<file path="src/rtl/sram_arbiter.sv">
// Two-port (CPU / DMA) arbiter for an asynchronous byte-wide SRAM.
// Fixed-length IDLE/SETUP/ACCESS/HOLD cycle, CPU priority with a DMA starvation guard.
module sram_arbiter #(
   parameter int unsigned WAIT_CYCLES  = 2,
   parameter int unsigned STARVE_LIMIT = 4
) (
   input  logic        clk,
   input  logic        reset,
   input  logic        cpu_req,
   input  logic        cpu_we,
   input  logic [15:0] cpu_addr,
   input  logic [7:0]  cpu_wdata,
   output logic [7:0]  cpu_rdata,
   output logic        cpu_ack,
   input  logic        dma_req,
   input  logic        dma_we,
   input  logic [15:0] dma_addr,
   input  logic [7:0]  dma_wdata,
   output logic [7:0]  dma_rdata,
   output logic        dma_ack,
   output logic [15:0] ad,
   output logic [7:0]  dio_out,
   output logic        dio_oe,
   input  logic [7:0]  dio_in,
   output logic        ce_n,
   output logic        oe_n,
   output logic        we_n,
   output logic        busy
);

   localparam int unsigned CNT_W = 4;

   typedef enum logic [1:0] {
      IDLE,
      SETUP,
      ACCESS,
      HOLD
   } state_t;

   state_t             state, state_next;
   logic [CNT_W-1:0]   wait_cnt, wait_cnt_next;
   logic [CNT_W-1:0]   starve_cnt, starve_cnt_next;
   logic               owner, owner_next;     // 1 = DMA owns the bus
   logic               lat_we, lat_we_next;
   logic               grant_dma;
   logic               active;

   logic [15:0]        ad_next;
   logic [7:0]         dio_out_next;
   logic [7:0]         cpu_rdata_next, dma_rdata_next;
   logic               dio_oe_next, ce_n_next, oe_n_next, we_n_next;
   logic               cpu_ack_next, dma_ack_next, busy_next;

   // State register
   always_ff @(posedge clk or posedge reset) begin
      if (reset) begin
         state <= IDLE;
      end else begin
         state <= state_next;
      end
   end

   // Next-state, grant and next-output logic; outputs are registered below
   always_comb begin
      state_next      = state;
      wait_cnt_next   = wait_cnt;
      starve_cnt_next = starve_cnt;
      owner_next      = owner;
      lat_we_next     = lat_we;
      ad_next         = ad;
      dio_out_next    = dio_out;
      cpu_rdata_next  = cpu_rdata;
      dma_rdata_next  = dma_rdata;
      grant_dma       = 1'b0;

      case (state)
         IDLE: begin
            if (cpu_req || dma_req) begin
               grant_dma    = dma_req && (!cpu_req || (starve_cnt == CNT_W'(STARVE_LIMIT)));
               state_next   = SETUP;
               owner_next   = grant_dma;
               lat_we_next  = grant_dma ? dma_we    : cpu_we;
               ad_next      = grant_dma ? dma_addr  : cpu_addr;
               dio_out_next = grant_dma ? dma_wdata : cpu_wdata;
               if (grant_dma || !dma_req) begin
                  starve_cnt_next = '0;
               end else begin
                  starve_cnt_next = starve_cnt + CNT_W'(1);
               end
            end
         end
         SETUP: begin
            state_next    = ACCESS;
            wait_cnt_next = CNT_W'(WAIT_CYCLES - 1);
         end
         ACCESS: begin
            if (wait_cnt == '0) begin
               state_next = HOLD;
               // Read data is captured on the edge that ends the last ACCESS cycle
               if (!lat_we) begin
                  if (owner) begin
                     dma_rdata_next = dio_in;
                  end else begin
                     cpu_rdata_next = dio_in;
                  end
               end
            end else begin
               wait_cnt_next = wait_cnt - CNT_W'(1);
            end
         end
         HOLD: begin
            state_next = IDLE;
         end
         default: begin
            state_next = IDLE;
         end
      endcase

      active       = (state_next != IDLE);
      ce_n_next    = !active;
      oe_n_next    = !(active && !lat_we_next);
      we_n_next    = !((state_next == ACCESS) && lat_we_next);
      dio_oe_next  = active && lat_we_next;
      cpu_ack_next = (state_next == HOLD) && !owner_next;
      dma_ack_next = (state_next == HOLD) && owner_next;
      busy_next    = active;
   end

   // Registered datapath and SRAM/handshake outputs
   always_ff @(posedge clk or posedge reset) begin
      if (reset) begin
         wait_cnt   <= '0;
         starve_cnt <= '0;
         owner      <= 1'b0;
         lat_we     <= 1'b0;
         ad         <= '0;
         dio_out    <= '0;
         dio_oe     <= 1'b0;
         ce_n       <= 1'b1;
         oe_n       <= 1'b1;
         we_n       <= 1'b1;
         cpu_rdata  <= '0;
         dma_rdata  <= '0;
         cpu_ack    <= 1'b0;
         dma_ack    <= 1'b0;
         busy       <= 1'b0;
      end else begin
         wait_cnt   <= wait_cnt_next;
         starve_cnt <= starve_cnt_next;
         owner      <= owner_next;
         lat_we     <= lat_we_next;
         ad         <= ad_next;
         dio_out    <= dio_out_next;
         dio_oe     <= dio_oe_next;
         ce_n       <= ce_n_next;
         oe_n       <= oe_n_next;
         we_n       <= we_n_next;
         cpu_rdata  <= cpu_rdata_next;
         dma_rdata  <= dma_rdata_next;
         cpu_ack    <= cpu_ack_next;
         dma_ack    <= dma_ack_next;
         busy       <= busy_next;
      end
   end

endmodule

</file>
<file path="config.mk">
export PLATFORM = asap7
export DESIGN_NAME = sram_arbiter
export DESIGN_NICKNAME = d
export VERILOG_FILES = /design/src/rtl/sram_arbiter.sv
export SDC_FILE = /design/constraint.sdc
export NUM_CORES = 1
export LEC_CHECK = 0
export BUFFER_PORTS_ARGS = -buffer_cell BUFx2_ASAP7_75t_R
export CORE_ASPECT_RATIO = 1.5
export CORE_UTILIZATION = 30
export CORNER = WC
export DETAILED_ROUTE_END_ITERATION = 7
export SLEW_MARGIN = 20
export SYNTH_ARGS = -nofsm -noshare
export SYNTH_HDL_FRONTEND = slang
export SYNTH_SLANG_ARGS = --single-unit
</file>
<file path="constraint.sdc">
# times in ps, capacitances in fF
create_clock -name clk -period 500 [get_ports clk]
set_clock_uncertainty 5 [all_clocks]
set_input_delay 75 -clock clk [delete_from_list [all_inputs] [get_ports clk]]
set_output_delay 75 -clock clk [all_outputs]
set_load 5 [all_outputs]
</file>
<file path="asap7_excerpts/config.mk">
# Some lines of asap7/config.mk
# The design's config.mk overrides what is set with ?=.
export DONT_USE_CELLS          = *x1p*_ASAP7* *xp*_ASAP7*
export DONT_USE_CELLS          += SDF* ICG*
export MIN_ROUTING_LAYER       ?= M2
export MIN_CLK_ROUTING_LAYER   ?= M4
export MAX_ROUTING_LAYER       ?= M7
</file>
<file path="asap7_excerpts/tech.lef">
# Some lines of asap7/lef/asap7_tech_1x_201209.lef
LAYER M2
  TYPE ROUTING ;
  DIRECTION HORIZONTAL ;
  WIDTH 0.018 ;
  PITCH 0.045 0.036 ;
END M2
LAYER M3
  TYPE ROUTING ;
  DIRECTION VERTICAL ;
  PITCH 0.036 ;
  WIDTH 0.018 ;
END M3
LAYER M4
  TYPE ROUTING ;
  DIRECTION HORIZONTAL ;
  PITCH 0.048 ;
  WIDTH 0.024 ;
END M4
LAYER M5
  TYPE ROUTING ;
  DIRECTION VERTICAL ;
  PITCH 0.048 ;
  WIDTH 0.024 ;
END M5
LAYER M6
  TYPE ROUTING ;
  DIRECTION HORIZONTAL ;
  PITCH 0.064 ;
  WIDTH 0.032 ;
END M6
LAYER M7
  TYPE ROUTING ;
  DIRECTION VERTICAL ;
  PITCH 0.064 ;
  WIDTH 0.032 ;
  TYPE ROUTING ;
  DIRECTION VERTICAL ;
END M7
# Some lines of asap7/lef/asap7sc7p5t_28_R_1x_220121a.lef
SITE asap7sc7p5t
  CLASS CORE ;
  SIZE 0.054 BY 0.270 ;
END asap7sc7p5t
</file>
<file path="asap7_excerpts/setRC.tcl">
# Some lines of asap7/setRC.tcl
# Resistance in kohm and capacitance in fF, per um of wire. Final timing uses extracted values instead.
set_layer_rc -layer M2 -resistance 4.62311E-02 -capacitance 1.84542E-01
set_layer_rc -layer M3 -resistance 3.63251E-02 -capacitance 1.53955E-01
set_layer_rc -layer M4 -resistance 2.03083E-02 -capacitance 1.89434E-01
set_layer_rc -layer M5 -resistance 1.93005E-02 -capacitance 1.71593E-01
set_layer_rc -layer M6 -resistance 1.18619E-02 -capacitance 1.76146E-01
set_layer_rc -layer M7 -resistance 1.25311E-02 -capacitance 1.47030E-01
set_wire_rc -signal -resistance 3.23151E-02 -capacitance 1.73323E-01
set_wire_rc -clock -resistance 5.13971E-02 -capacitance 1.44549E-01
</file>
<file path="asap7_excerpts/cells.lib">
/* An excerpt, not the whole library; the values are those that the flow read. Cells: for some kinds
   of gate, the type with the most total area after synthesis (run 1). Some cells of the worst setup
   path after synthesis (run 1) are included. Some of that path's arcs have their delay table, in
   full. Of an arc's conditions, only those that set its delay on the path are kept. All files have
   the units and conditions of the first. Other cells, attributes and tables are omitted. */
/* asap7/lib/NLDM/asap7sc7p5t_AO_RVT_SS_nldm_211120.lib.gz */
library (asap7sc7p5t_AO_RVT_SS_nldm_211120) {
  delay_model : table_lookup;
  capacitive_load_unit (1,ff);
  leakage_power_unit : "1pW";
  time_unit : "1ps";
  voltage_unit : "1V";
  input_threshold_pct_fall : 50;
  input_threshold_pct_rise : 50;
  nom_temperature : 100;
  nom_voltage : 0.63;
  output_threshold_pct_fall : 50;
  output_threshold_pct_rise : 50;
  slew_lower_threshold_pct_fall : 10;
  slew_lower_threshold_pct_rise : 10;
  slew_upper_threshold_pct_fall : 90;
  slew_upper_threshold_pct_rise : 90;
  operating_conditions (PVT_0P63V_100C) {
    process : 1;
    temperature : 100;
    voltage : 0.63;
  }
  cell (AO221x1_ASAP7_75t_R) {
    area : 0.1458;
    leakage_power () {
      value : 1552.65;
    }
    pin (Y) {
      direction : output;
      function : "(A1 * A2) + (B1 * B2) + (C)";
    }
    pin (A1) {
      direction : input;
      capacitance : 0.437155;
      rise_capacitance : 0.434319;
      fall_capacitance : 0.437155;
    }
    pin (A2) {
      direction : input;
      capacitance : 0.404668;
      rise_capacitance : 0.403759;
      fall_capacitance : 0.404668;
    }
    pin (B1) {
      direction : input;
      capacitance : 0.483656;
      rise_capacitance : 0.483545;
      fall_capacitance : 0.483656;
    }
    pin (B2) {
      direction : input;
      capacitance : 0.451061;
      rise_capacitance : 0.451061;
      fall_capacitance : 0.44697;
    }
    pin (C) {
      direction : input;
      capacitance : 0.447895;
      rise_capacitance : 0.443705;
      fall_capacitance : 0.447895;
    }
  }
}
/* asap7/lib/NLDM/asap7sc7p5t_INVBUF_RVT_SS_nldm_220122.lib.gz */
library (asap7sc7p5t_INVBUF_RVT_SS_nldm_211120) {
  lu_table_template (delay_template_7x7_x1) {
    variable_1 : input_net_transition;
    variable_2 : total_output_net_capacitance;
  }
  cell (BUFx3_ASAP7_75t_R) {
    area : 0.08748;
    pin (Y) {
      direction : output;
      function : "A";
      timing () {
        related_pin : "A";
        timing_sense : positive_unate;
        timing_type : combinational;
        cell_fall (delay_template_7x7_x1) {
          index_1 ("5, 10, 20, 40, 80, 160, 320");
          index_2 ("1.44, 2.88, 5.76, 11.52, 23.04, 46.08, 92.16");
          values ( \
            "24.8193, 28.1881, 33.8516, 43.8214, 62.7618, 100.097, 174.548", \
            "26.432, 29.8185, 35.4588, 45.4512, 64.3912, 101.754, 176.216", \
            "30.0864, 33.4763, 39.1304, 49.1311, 68.0859, 105.434, 179.877", \
            "37.0392, 40.4033, 46.0787, 56.0753, 74.8951, 112.239, 186.67", \
            "47.6339, 51.3206, 57.2445, 67.4644, 86.3942, 123.388, 197.774", \
            "61.529, 65.5229, 72.0153, 82.5057, 101.724, 138.992, 212.794", \
            "79.2514, 83.8899, 91.0093, 102.165, 121.673, 158.937, 233.361" \
          );
        }
      }
    }
    pin (A) {
      direction : input;
      capacitance : 0.587707;
      rise_capacitance : 0.587656;
      fall_capacitance : 0.587707;
    }
  }
  cell (INVx1_ASAP7_75t_R) {
    area : 0.04374;
    leakage_power () {
      value : 707.158;
    }
    pin (Y) {
      direction : output;
      function : "!A";
    }
    pin (A) {
      direction : input;
      capacitance : 0.578766;
      rise_capacitance : 0.578766;
      fall_capacitance : 0.578112;
    }
  }
}
/* asap7/lib/NLDM/asap7sc7p5t_OA_RVT_SS_nldm_211120.lib.gz */
library (asap7sc7p5t_OA_RVT_SS_nldm_211120) {
  lu_table_template (delay_template_7x7_x1) {
    variable_1 : input_net_transition;
    variable_2 : total_output_net_capacitance;
  }
  cell (OA211x2_ASAP7_75t_R) {
    area : 0.11664;
    leakage_power () {
      value : 2244.72;
    }
    pin (Y) {
      direction : output;
      function : "(A1 * B * C) + (A2 * B * C)";
    }
    pin (A1) {
      direction : input;
      capacitance : 0.452518;
      rise_capacitance : 0.450054;
      fall_capacitance : 0.452518;
    }
    pin (A2) {
      direction : input;
      capacitance : 0.481403;
      rise_capacitance : 0.481403;
      fall_capacitance : 0.480953;
    }
    pin (B) {
      direction : input;
      capacitance : 0.364942;
      rise_capacitance : 0.364942;
      fall_capacitance : 0.359935;
    }
    pin (C) {
      direction : input;
      capacitance : 0.375156;
      rise_capacitance : 0.375156;
      fall_capacitance : 0.368269;
    }
  }
  cell (OA21x2_ASAP7_75t_R) {
    area : 0.10206;
    pin (Y) {
      direction : output;
      function : "(A1 * B) + (A2 * B)";
      timing () {
        related_pin : "B";
        timing_sense : positive_unate;
        timing_type : combinational;
        when : "(A1 * !A2)";
        cell_rise (delay_template_7x7_x1) {
          index_1 ("5, 10, 20, 40, 80, 160, 320");
          index_2 ("1.44, 2.88, 5.76, 11.52, 23.04, 46.08, 92.16");
          values ( \
            "31.3748, 37.1879, 47.3201, 66.2706, 103.404, 177.302, 324.842", \
            "32.7354, 38.5181, 48.6489, 67.6206, 104.745, 178.646, 326.18", \
            "35.238, 41.0318, 51.1656, 70.1338, 107.277, 181.18, 328.713", \
            "40.1875, 45.9779, 56.11, 75.0625, 112.223, 186.125, 333.661", \
            "48.4416, 54.4008, 64.7197, 83.7389, 120.904, 194.813, 342.381", \
            "60.4605, 66.692, 77.1917, 96.3661, 133.995, 207.638, 355.171", \
            "77.876, 84.6309, 95.6108, 115.022, 152.373, 226.569, 374.313" \
          );
        }
      }
    }
    pin (A1) {
      direction : input;
      capacitance : 0.513005;
      rise_capacitance : 0.508331;
      fall_capacitance : 0.513005;
    }
    pin (A2) {
      direction : input;
      capacitance : 0.542924;
      rise_capacitance : 0.542924;
      fall_capacitance : 0.542145;
    }
    pin (B) {
      direction : input;
      capacitance : 0.531608;
      rise_capacitance : 0.531608;
      fall_capacitance : 0.525547;
    }
  }
}
/* asap7/lib/NLDM/asap7sc7p5t_SEQ_RVT_SS_nldm_220123.lib */
library (asap7sc7p5t_SEQ_RVT_SS_nldm_220123) {
  cell (DFFASRHQNx1_ASAP7_75t_R) {
    area : 0.37908;
    leakage_power () {
      value : 4004.39;
    }
    pin (QN) {
      direction : output;
      function : "IQN";
    }
    pin (CLK) {
      direction : input;
      capacitance : 0.433982;
      rise_capacitance : 0.433982;
      fall_capacitance : 0.433396;
    }
    pin (D) {
      direction : input;
      capacitance : 0.527811;
      rise_capacitance : 0.527811;
      fall_capacitance : 0.521693;
    }
    pin (RESETN) {
      direction : input;
      capacitance : 0.704025;
      rise_capacitance : 0.704025;
      fall_capacitance : 0.701066;
    }
    pin (SETN) {
      direction : input;
      capacitance : 1.02641;
      rise_capacitance : 1.02641;
      fall_capacitance : 1.0259;
    }
    ff (IQN,IQNN) {
      clear : "!SETN";
      clocked_on : "CLK";
      next_state : "!D";
      preset : "!RESETN";
    }
  }
}
/* asap7/lib/NLDM/asap7sc7p5t_SIMPLE_RVT_SS_nldm_211120.lib.gz */
library (asap7sc7p5t_SIMPLE_RVT_SS_nldm_211120) {
  lu_table_template (delay_template_7x7_x1) {
    variable_1 : input_net_transition;
    variable_2 : total_output_net_capacitance;
  }
  cell (AND3x1_ASAP7_75t_R) {
    area : 0.08748;
    leakage_power () {
      value : 1507.8;
    }
    pin (Y) {
      direction : output;
      function : "(A * B * C)";
    }
    pin (A) {
      direction : input;
      capacitance : 0.548668;
      rise_capacitance : 0.547046;
      fall_capacitance : 0.548668;
    }
    pin (B) {
      direction : input;
      capacitance : 0.511133;
      rise_capacitance : 0.511133;
      fall_capacitance : 0.501984;
    }
    pin (C) {
      direction : input;
      capacitance : 0.510343;
      rise_capacitance : 0.510343;
      fall_capacitance : 0.499426;
    }
  }
  cell (NAND3x1_ASAP7_75t_R) {
    area : 0.16038;
    pin (Y) {
      direction : output;
      function : "(!A) + (!B) + (!C)";
      timing () {
        related_pin : "A";
        timing_sense : negative_unate;
        timing_type : combinational;
        cell_fall (delay_template_7x7_x1) {
          index_1 ("5, 10, 20, 40, 80, 160, 320");
          index_2 ("0.72, 1.44, 2.88, 5.76, 11.52, 23.04, 46.08");
          values ( \
            "9.91002, 13.1097, 19.3751, 31.7994, 56.5648, 106.048, 204.956", \
            "11.3986, 14.6918, 20.8988, 33.2693, 58.0365, 107.487, 206.385", \
            "14.2021, 17.6987, 23.9396, 36.3754, 61.1315, 110.574, 209.354", \
            "17.8964, 22.6275, 30.3172, 43.0242, 67.6707, 117.351, 216.255", \
            "22.1788, 28.7532, 39.1506, 55.1175, 80.3064, 129.677, 227.941", \
            "26.8772, 35.8147, 50.0353, 71.5136, 104.922, 155.488, 254.135", \
            "30.9103, 43.0095, 61.9817, 91.9815, 137.135, 203.588, 307.842" \
          );
        }
      }
    }
    pin (A) {
      direction : input;
      capacitance : 1.2053;
      rise_capacitance : 1.2042;
      fall_capacitance : 1.2053;
    }
    pin (B) {
      direction : input;
      capacitance : 1.17111;
      rise_capacitance : 1.17111;
      fall_capacitance : 1.12726;
    }
    pin (C) {
      direction : input;
      capacitance : 1.11928;
      rise_capacitance : 1.11928;
      fall_capacitance : 1.06684;
    }
  }
}
</file>
### Use of the excerpt's cells after synthesis (run 1)

Cells by type
* DFFASRHQNx1: count 59, area of all instances 22.366 µm²
* AO221x1: count 25, area of all instances 3.645 µm²
* OA211x2: count 29, area of all instances 3.383 µm²
* INVx1: count 66, area of all instances 2.887 µm²
* AND3x1: count 28, area of all instances 2.449 µm²
* OA21x2: count 19, area of all instances 1.939 µm²
* BUFx3: count 2, area of all instances 0.175 µm²
* NAND3x1: count 1, area of all instances 0.160 µm²
* other types (24): count 91, area of all instances 8.908 µm²
* all cells: count 320, area of all instances 45.912 µm²

### Worst setup path after synthesis (run 1), arc by arc

No wires, ideal clock.

* path kind: register to register
* launch clock arrival: 0.0 ps

Arc by arc
* DFFASRHQNx1: pins CLK to QN, edges rise to rise, input transition 0.0 ps, fanout 6, load capacitance 4.30 fF, arc delay 106.2 ps, arrival at the output 106.2 ps
* NAND3x1: pins A to Y, edges rise to fall, input transition 81.2 ps, fanout 3, load capacitance 1.41 fF, arc delay 28.6 ps, arrival at the output 134.8 ps
* OR5x1: pins D to Y, edges fall to fall, input transition 35.5 ps, fanout 1, load capacitance 0.59 fF, arc delay 73.9 ps, arrival at the output 208.7 ps
* BUFx3: pins A to Y, edges fall to fall, input transition 24.7 ps, fanout 7, load capacitance 6.13 fF, arc delay 41.4 ps, arrival at the output 250.1 ps
* BUFx3: pins A to Y, edges fall to fall, input transition 27.7 ps, fanout 10, load capacitance 6.19 fF, arc delay 42.5 ps, arrival at the output 292.6 ps
* NAND2x1: pins B to Y, edges fall to rise, input transition 27.9 ps, fanout 1, load capacitance 0.53 fF, arc delay 18.3 ps, arrival at the output 310.9 ps
* OA21x2: pins B to Y, edges rise to rise, input transition 26.7 ps, fanout 1, load capacitance 0.53 fF, arc delay 33.2 ps, arrival at the output 344.2 ps

* arrival time: 344.2 ps
* required time: 461.0 ps
* setup slack: 116.8 ps

==> flow_metrics.tcl, run 1 <==
set metrics [dict create \
    grt_max_degree 49 \
    hpwl_microns 773 \
    setup_tns_ps 0 \
    comb_power_share 0.537 \
    synth_compound_area_frac 0.247 \
    tritoncts "done" \
    io_buffers 108 \
    design_area_sq_um 59.8 \
    die_y_microns 17.2 \
    ys.flop_type "DFFASRHQNx1" \
    clock_latency_ps 90 \
    fp-row-count 55 \
    synthesis.area_sq_um 45.9 \
    final_antenna_net_count 0 \
    clk_pin_slew_ps 33 \
    diodes 0 \
    coreArea_sq_um 149 \
    setup_violations 0 \
    die_w_microns 12.1 \
    synth_fa_ha_area_frac 0 \
    tightestPinTransition_ps 210 \
    power.total_w 0.000620 \
    async_reset_ff_frac 1.00 \
    place_inst 579 \
    first_pass_iters 4 \
    place_area_sq_um 58.1 \
    dr_wl_m3_microns 486 \
    finalNetCount 542 \
    critPathRequiredTime_ps 557 \
    routabilityCongestion 0.526 \
    drt_iter0_markers 100 \
    p_leak_nw 528 \
    fmax_mhz 2320 \
    min_path_type "primary input to register" \
    drive_gt1_frac 0.408 \
    seq_area_frac_synth 0.487 \
    p_int_w 0.000356 \
    synthCells 320 \
    switching_share 0.424 \
    ctsHoldBuffers 0 \
    outcome "finished, final reports clean" \
    start_kind "register" \
    drv_slew 0 \
    postCtsSetupBuffers 0 \
    wl_m2_microns 380 \
    n_fill_cell 762 \
    cp_data_arrival_time_ps 487 \
    synth_comb_area_leader "compound AO/OA/AOI/OAI gates" \
    postSynthAreaPerCell_sq_um 0.143 \
    htree_levels 3 \
    start_util 0.308 \
    pwr-share-seq 0.329 \
    track_usage 0.0610 \
    drv_cap 0 \
    rsz0062_at_grt "false" \
    timing.max_slew.rel_slack 0.344 \
    cts_buffer_depth 2 \
    power_density_nw_per_um2 10400 \
    routedWlPerCell_microns 1.74 \
    numCtsBuffers 9 \
    hold_violations 0 \
    via_per_inst 6.08 \
    yosys_warnings 1 \
    finalCritPeriodShare 0.860 \
    area_delta_synth_final_pct 30.2 \
    clock_power_share 0.134 \
    overflow 0 \
    cts_sinks 59 \
    fin_cells 595 \
    hold_slack_ps 13.7 \
    cp_max_fo 28 \
    first_global_vias 3438 \
    cts-root-buf "BUFx4" \
    cts_resized 0 \
    ys_ff_latch 59 \
    final_cell_mix "114 x BUFx2, 65 x INVx1, 59 x DFFASRHQNx1, 59 x TIEHIx1, 29 x OA211x2" \
    final_common_cell "BUFx2" \
    io-pin-count 109 \
    routed-wl-m4_microns 120 \
    p_switching_w 0.000263 \
    drc_errors 0 \
    num_vias 3619 \
    drt_wl_total_microns 1040 \
    dieArea_sq_um 208 \
    synth_simple_gate_area_frac 0.151 \
    grt_pass1_wl_microns 1660 \
    synth.distinct_cells 32 \
    synthXorXnorAreaFrac 0.00349 \
    ir_worst_vdd_v 0.00318 \
    end_kind "register" \
    crit_type "register to register" \
    fin_crit_ps 430 \
]
## routing by layer
| layer | global-route usage | share of wire | vias to the layer above |
|---|---|---|---|
| M2 | 0.125 | 0.37 | 1954 |
| M3 | 0.116 | 0.47 | 248 |
| M1 | - | - | 1374 |
| M4 | 0.0320 | 0.12 | 43 |
| M7 | 0 | 0 | - |
| M6 | 0 | 0 | 0 |
| M5 | 0.0293 | 0.047 | 0 |
## logic make-up (layout without fill, tap and decap cells)
logic type,count (synthesis),after routing
AO/OA/AOI/OAI,92,92
XOR/XNOR,1,1
buffers and inverters,92,199
flip-flops,59,59
other,1,59
AND/OR/NAND/NOR,75,75
## synthesized netlist by cell type, types with 3 or more instances
library cell,instances,area (sq um)
AND3x1,28,2.45
AND4x1,4,0.408
AND5x1,3,0.350
AO21x1,6,0.525
AO221x1,25,3.65
AO32x1,3,0.350
BUFx2,20,1.46
BUFx6f,4,0.583
DFFASRHQNx1,59,22.4
INVx1,66,2.89
NAND2x1,16,1.40
NOR2x1,4,0.350
OA211x2,29,3.38
OA21x2,19,1.94
OR2x2,9,0.787
OR3x1,4,0.350
## sequential cells by signal, indices dropped and copies added, names as in the netlist
name / cells
owner: 1
dio_oe: 1
state: 2
dio_out: 8
oe_n: 1
dma_ack: 1
ad: 16
wait_cnt: 4
starve_cnt: 4
cpu_ack: 1
ce_n: 1
cpu_rdata: 8
we_n: 1
lat_we: 1
dma_rdata: 8
busy: 1
## final cells by class
cell class,instances,area [sq um],share of cell area
inverters,66,2.92,0.0488
multi-input cells,168,18.4,0.308
tie cells,59,2.58,0.0432
well taps,110,3.21,0.0536
flip-flops and latches,59,22.4,0.374
repair buffers,117,8.60,0.144
clock buffers,11,1.30,0.0217
clock inverters,5,0.423,0.00707
## critical path: stages, from the launching register on
cell         delay, ps
DFFASRHQNx1        128
NAND2x1             48
OA31x2             106
AND5x1              81
AO221x1             34
## metrics by stage
stage / setup WS, ps / utilization
2_1_floorplan: 52.7 / -
3_3_place_gp: 81.0 / 0.389
3_5_place_dp: 74.7 / 0.389
4_1_cts: 70.9 / 0.401
5_1_grt: 59.2 / 0.401
6_report: 69.8 / 0.401
## power groups by stage
stage / clock [W] / sequential, W / combinational [W]
global route: 0.0000888 / 0.000207 / 0.000349
detailed placement: 0 / 0.000207 / 0.000334
global placement: 0 / 0.000206 / 0.000332
finish: 0.0000829 / 0.000204 / 0.000333
floorplan: 0 / 0.000202 / 0.000273
CTS: 0.0000849 / 0.000204 / 0.000336
## final timing paths
path,start,slack [ps],endpoint,cells after the start
worst max-delay path,starve_cnt[0],70,starve_cnt[2],4
worst min-delay path,dio_in[5],14,dma_rdata[5],2
worst max register to register,starve_cnt[0],70,starve_cnt[2],4
worst min register to register,cpu_rdata[4],98,cpu_rdata[4],2
max in group asynchronous,reset,314,ad[12],3
min in group asynchronous,reset,27,dio_out[7],2
Note: power is estimated with default switching activity, not from simulation.
==> run 2, diff against run 1 <==
Settings changed: CORE_UTILIZATION 30 to 53, PLACE_DENSITY set to 0.82.
==> flow_metrics.tcl, run 2 (synthesis results as in run 1) <==
set metrics [dict create \
    end_kind "register" \
    power_density_nw_per_um2 10500 \
    r2r-end "starve_cnt[2]" \
    drive_gt1_frac 0.409 \
    ctsHoldBuffers 0 \
    routabilityCongestion 0.539 \
    hold_slack_ps 12.4 \
    io_buffers 108 \
    wl_m2_microns 294 \
    diodes 0 \
    p_leak_nw 531 \
    routed-wl-m4_microns 153 \
    clk_pin_slew_ps 33 \
    cts_buffer_depth 2 \
    num_vias 3660 \
    largest_reg_flops 16 \
    min_path_cells 2 \
    drt_iter0_markers 116 \
    place_area_sq_um 57.3 \
    setup_tns_ps 0 \
    hpwl_microns 736 \
    overflow 0 \
    rsz0062_at_grt "false" \
    numCtsBuffers 9 \
    first_global_vias 3519 \
    drt_wl_total_microns 981 \
    crit_type "register to register" \
    start_kind "register" \
    grt_max_degree 47 \
    drv_slew 0 \
    r2r_cells 4 \
    hold_violations 0 \
    io-pin-count 109 \
    cts_resized 0 \
    dr_wl_m3_microns 458 \
    htree_levels 3 \
    die_y_microns 13.4 \
    final_antenna_net_count 0 \
    cts-root-buf "BUFx4" \
    dieArea_sq_um 129 \
    dp_slack_ps 78.0 \
    cp_max_fo 28 \
    largest-register "ad" \
    routedWlPerCell_microns 1.73 \
    hp-start "dio_in[5]" \
    via_per_inst 6.44 \
    r2r-start "starve_cnt[0]" \
    ir_worst_vdd_v 0.00332 \
    clock_latency_ps 89 \
    rrSetupSlack_ps 77 \
    holdPathEnd "cpu_rdata[5]" \
    first_pass_iters 4 \
    finalNetCount 543 \
    area_delta_synth_final_pct 28.8 \
    die_w_microns 9.60 \
    worst_slack_ps 76.8 \
    timing.max_slew.rel_slack 0.309 \
    fmax_mhz 2360 \
    final_cell_mix "117 x BUFx2, 65 x INVx1, 59 x DFFASRHQNx1, 59 x TIEHIx1, 29 x OA211x2" \
    drc_errors 0 \
    final_common_cell "BUFx2" \
    finalCritPeriodShare 0.846 \
    fp-row-count 41 \
    fin_crit_ps 423 \
    setup_violations 0 \
    tritoncts "done" \
    tightestPinTransition_ps 221 \
    track_usage 0.0973 \
    critPathRequiredTime_ps 556 \
    cts_sinks 59 \
    outcome "finished, final reports clean" \
    grt_pass1_wl_microns 1590 \
    coreArea_sq_um 83.7 \
    start_util 0.549 \
    postLayoutCoreUtil 0.707 \
    postCtsSetupBuffers 0 \
    cp_data_arrival_time_ps 479 \
    drv_cap 0 \
    min_path_type "primary input to register" \
    design_area_sq_um 59.1 \
]
run 2: cell count changes in the layout (fill, tap and decap cells not counted), sizes merged:
| cell | previous run | this run |
|---|---|---|
| INV | 71 | 69 |
| BUF | 128 | 131 |
run 2: per-stage QoR:
stage	power (W)	cells
after global placement	0.000536	552
after global routing	0.000646	568
after CTS	0.000626	568
after detailed placement	0.000540	552
final	0.000623	568
after floorplan	0.000475	378
run 2: worst max-delay path, stage by stage (launching register included):
cell and delay [ps]:
DFFASRHQNx1 128, NAND2x1 48, OA31x2 102, AND5x1 79, AO221x1 32
run 2: final cells by class:
| cell class | instances | area, sq um |
|---|---|---|
| fillers | 472 | 24.6 |
| flip-flops and latches | 59 | 22.4 |
| multi-input cells | 168 | 18.4 |
| repair buffers | 118 | 8.69 |
| inverters | 66 | 2.92 |
| tie cells | 59 | 2.58 |
| well taps | 82 | 2.39 |
| clock buffers | 13 | 1.57 |
| clock inverters | 3 | 0.219 |
run 2: per-layer routing:
metal / GRT usage / up-vias / part of all wire
M7: 0 / - / 0
M6: 0 / 2 / 0
M5: 0.0566 / 2 / 0.074
M4: 0.0448 / 60 / 0.16
M3: 0.189 / 324 / 0.47
M2: 0.192 / 1896 / 0.30
M1: - / 1376 / -
run 2: how the worst max path moves through the flow:
stage	from	to	slack [ps]
2_1_floorplan	reset	ce_n	53
3_3_place_gp	starve_cnt[0]	starve_cnt[2]	85
3_5_place_dp	starve_cnt[0]	starve_cnt[2]	78
4_1_cts	starve_cnt[0]	starve_cnt[2]	75
5_1_grt	starve_cnt[0]	starve_cnt[2]	68
6_report	starve_cnt[0]	starve_cnt[2]	77
run 2: where the power goes:
part	leakage, nW	total (W)	internal [W]	switching (W)
combinational	363	0.000335	0.000139	0.000196
clock	30.8	0.0000862	0.0000469	0.0000392
sequential	137	0.000202	0.000177	0.0000246
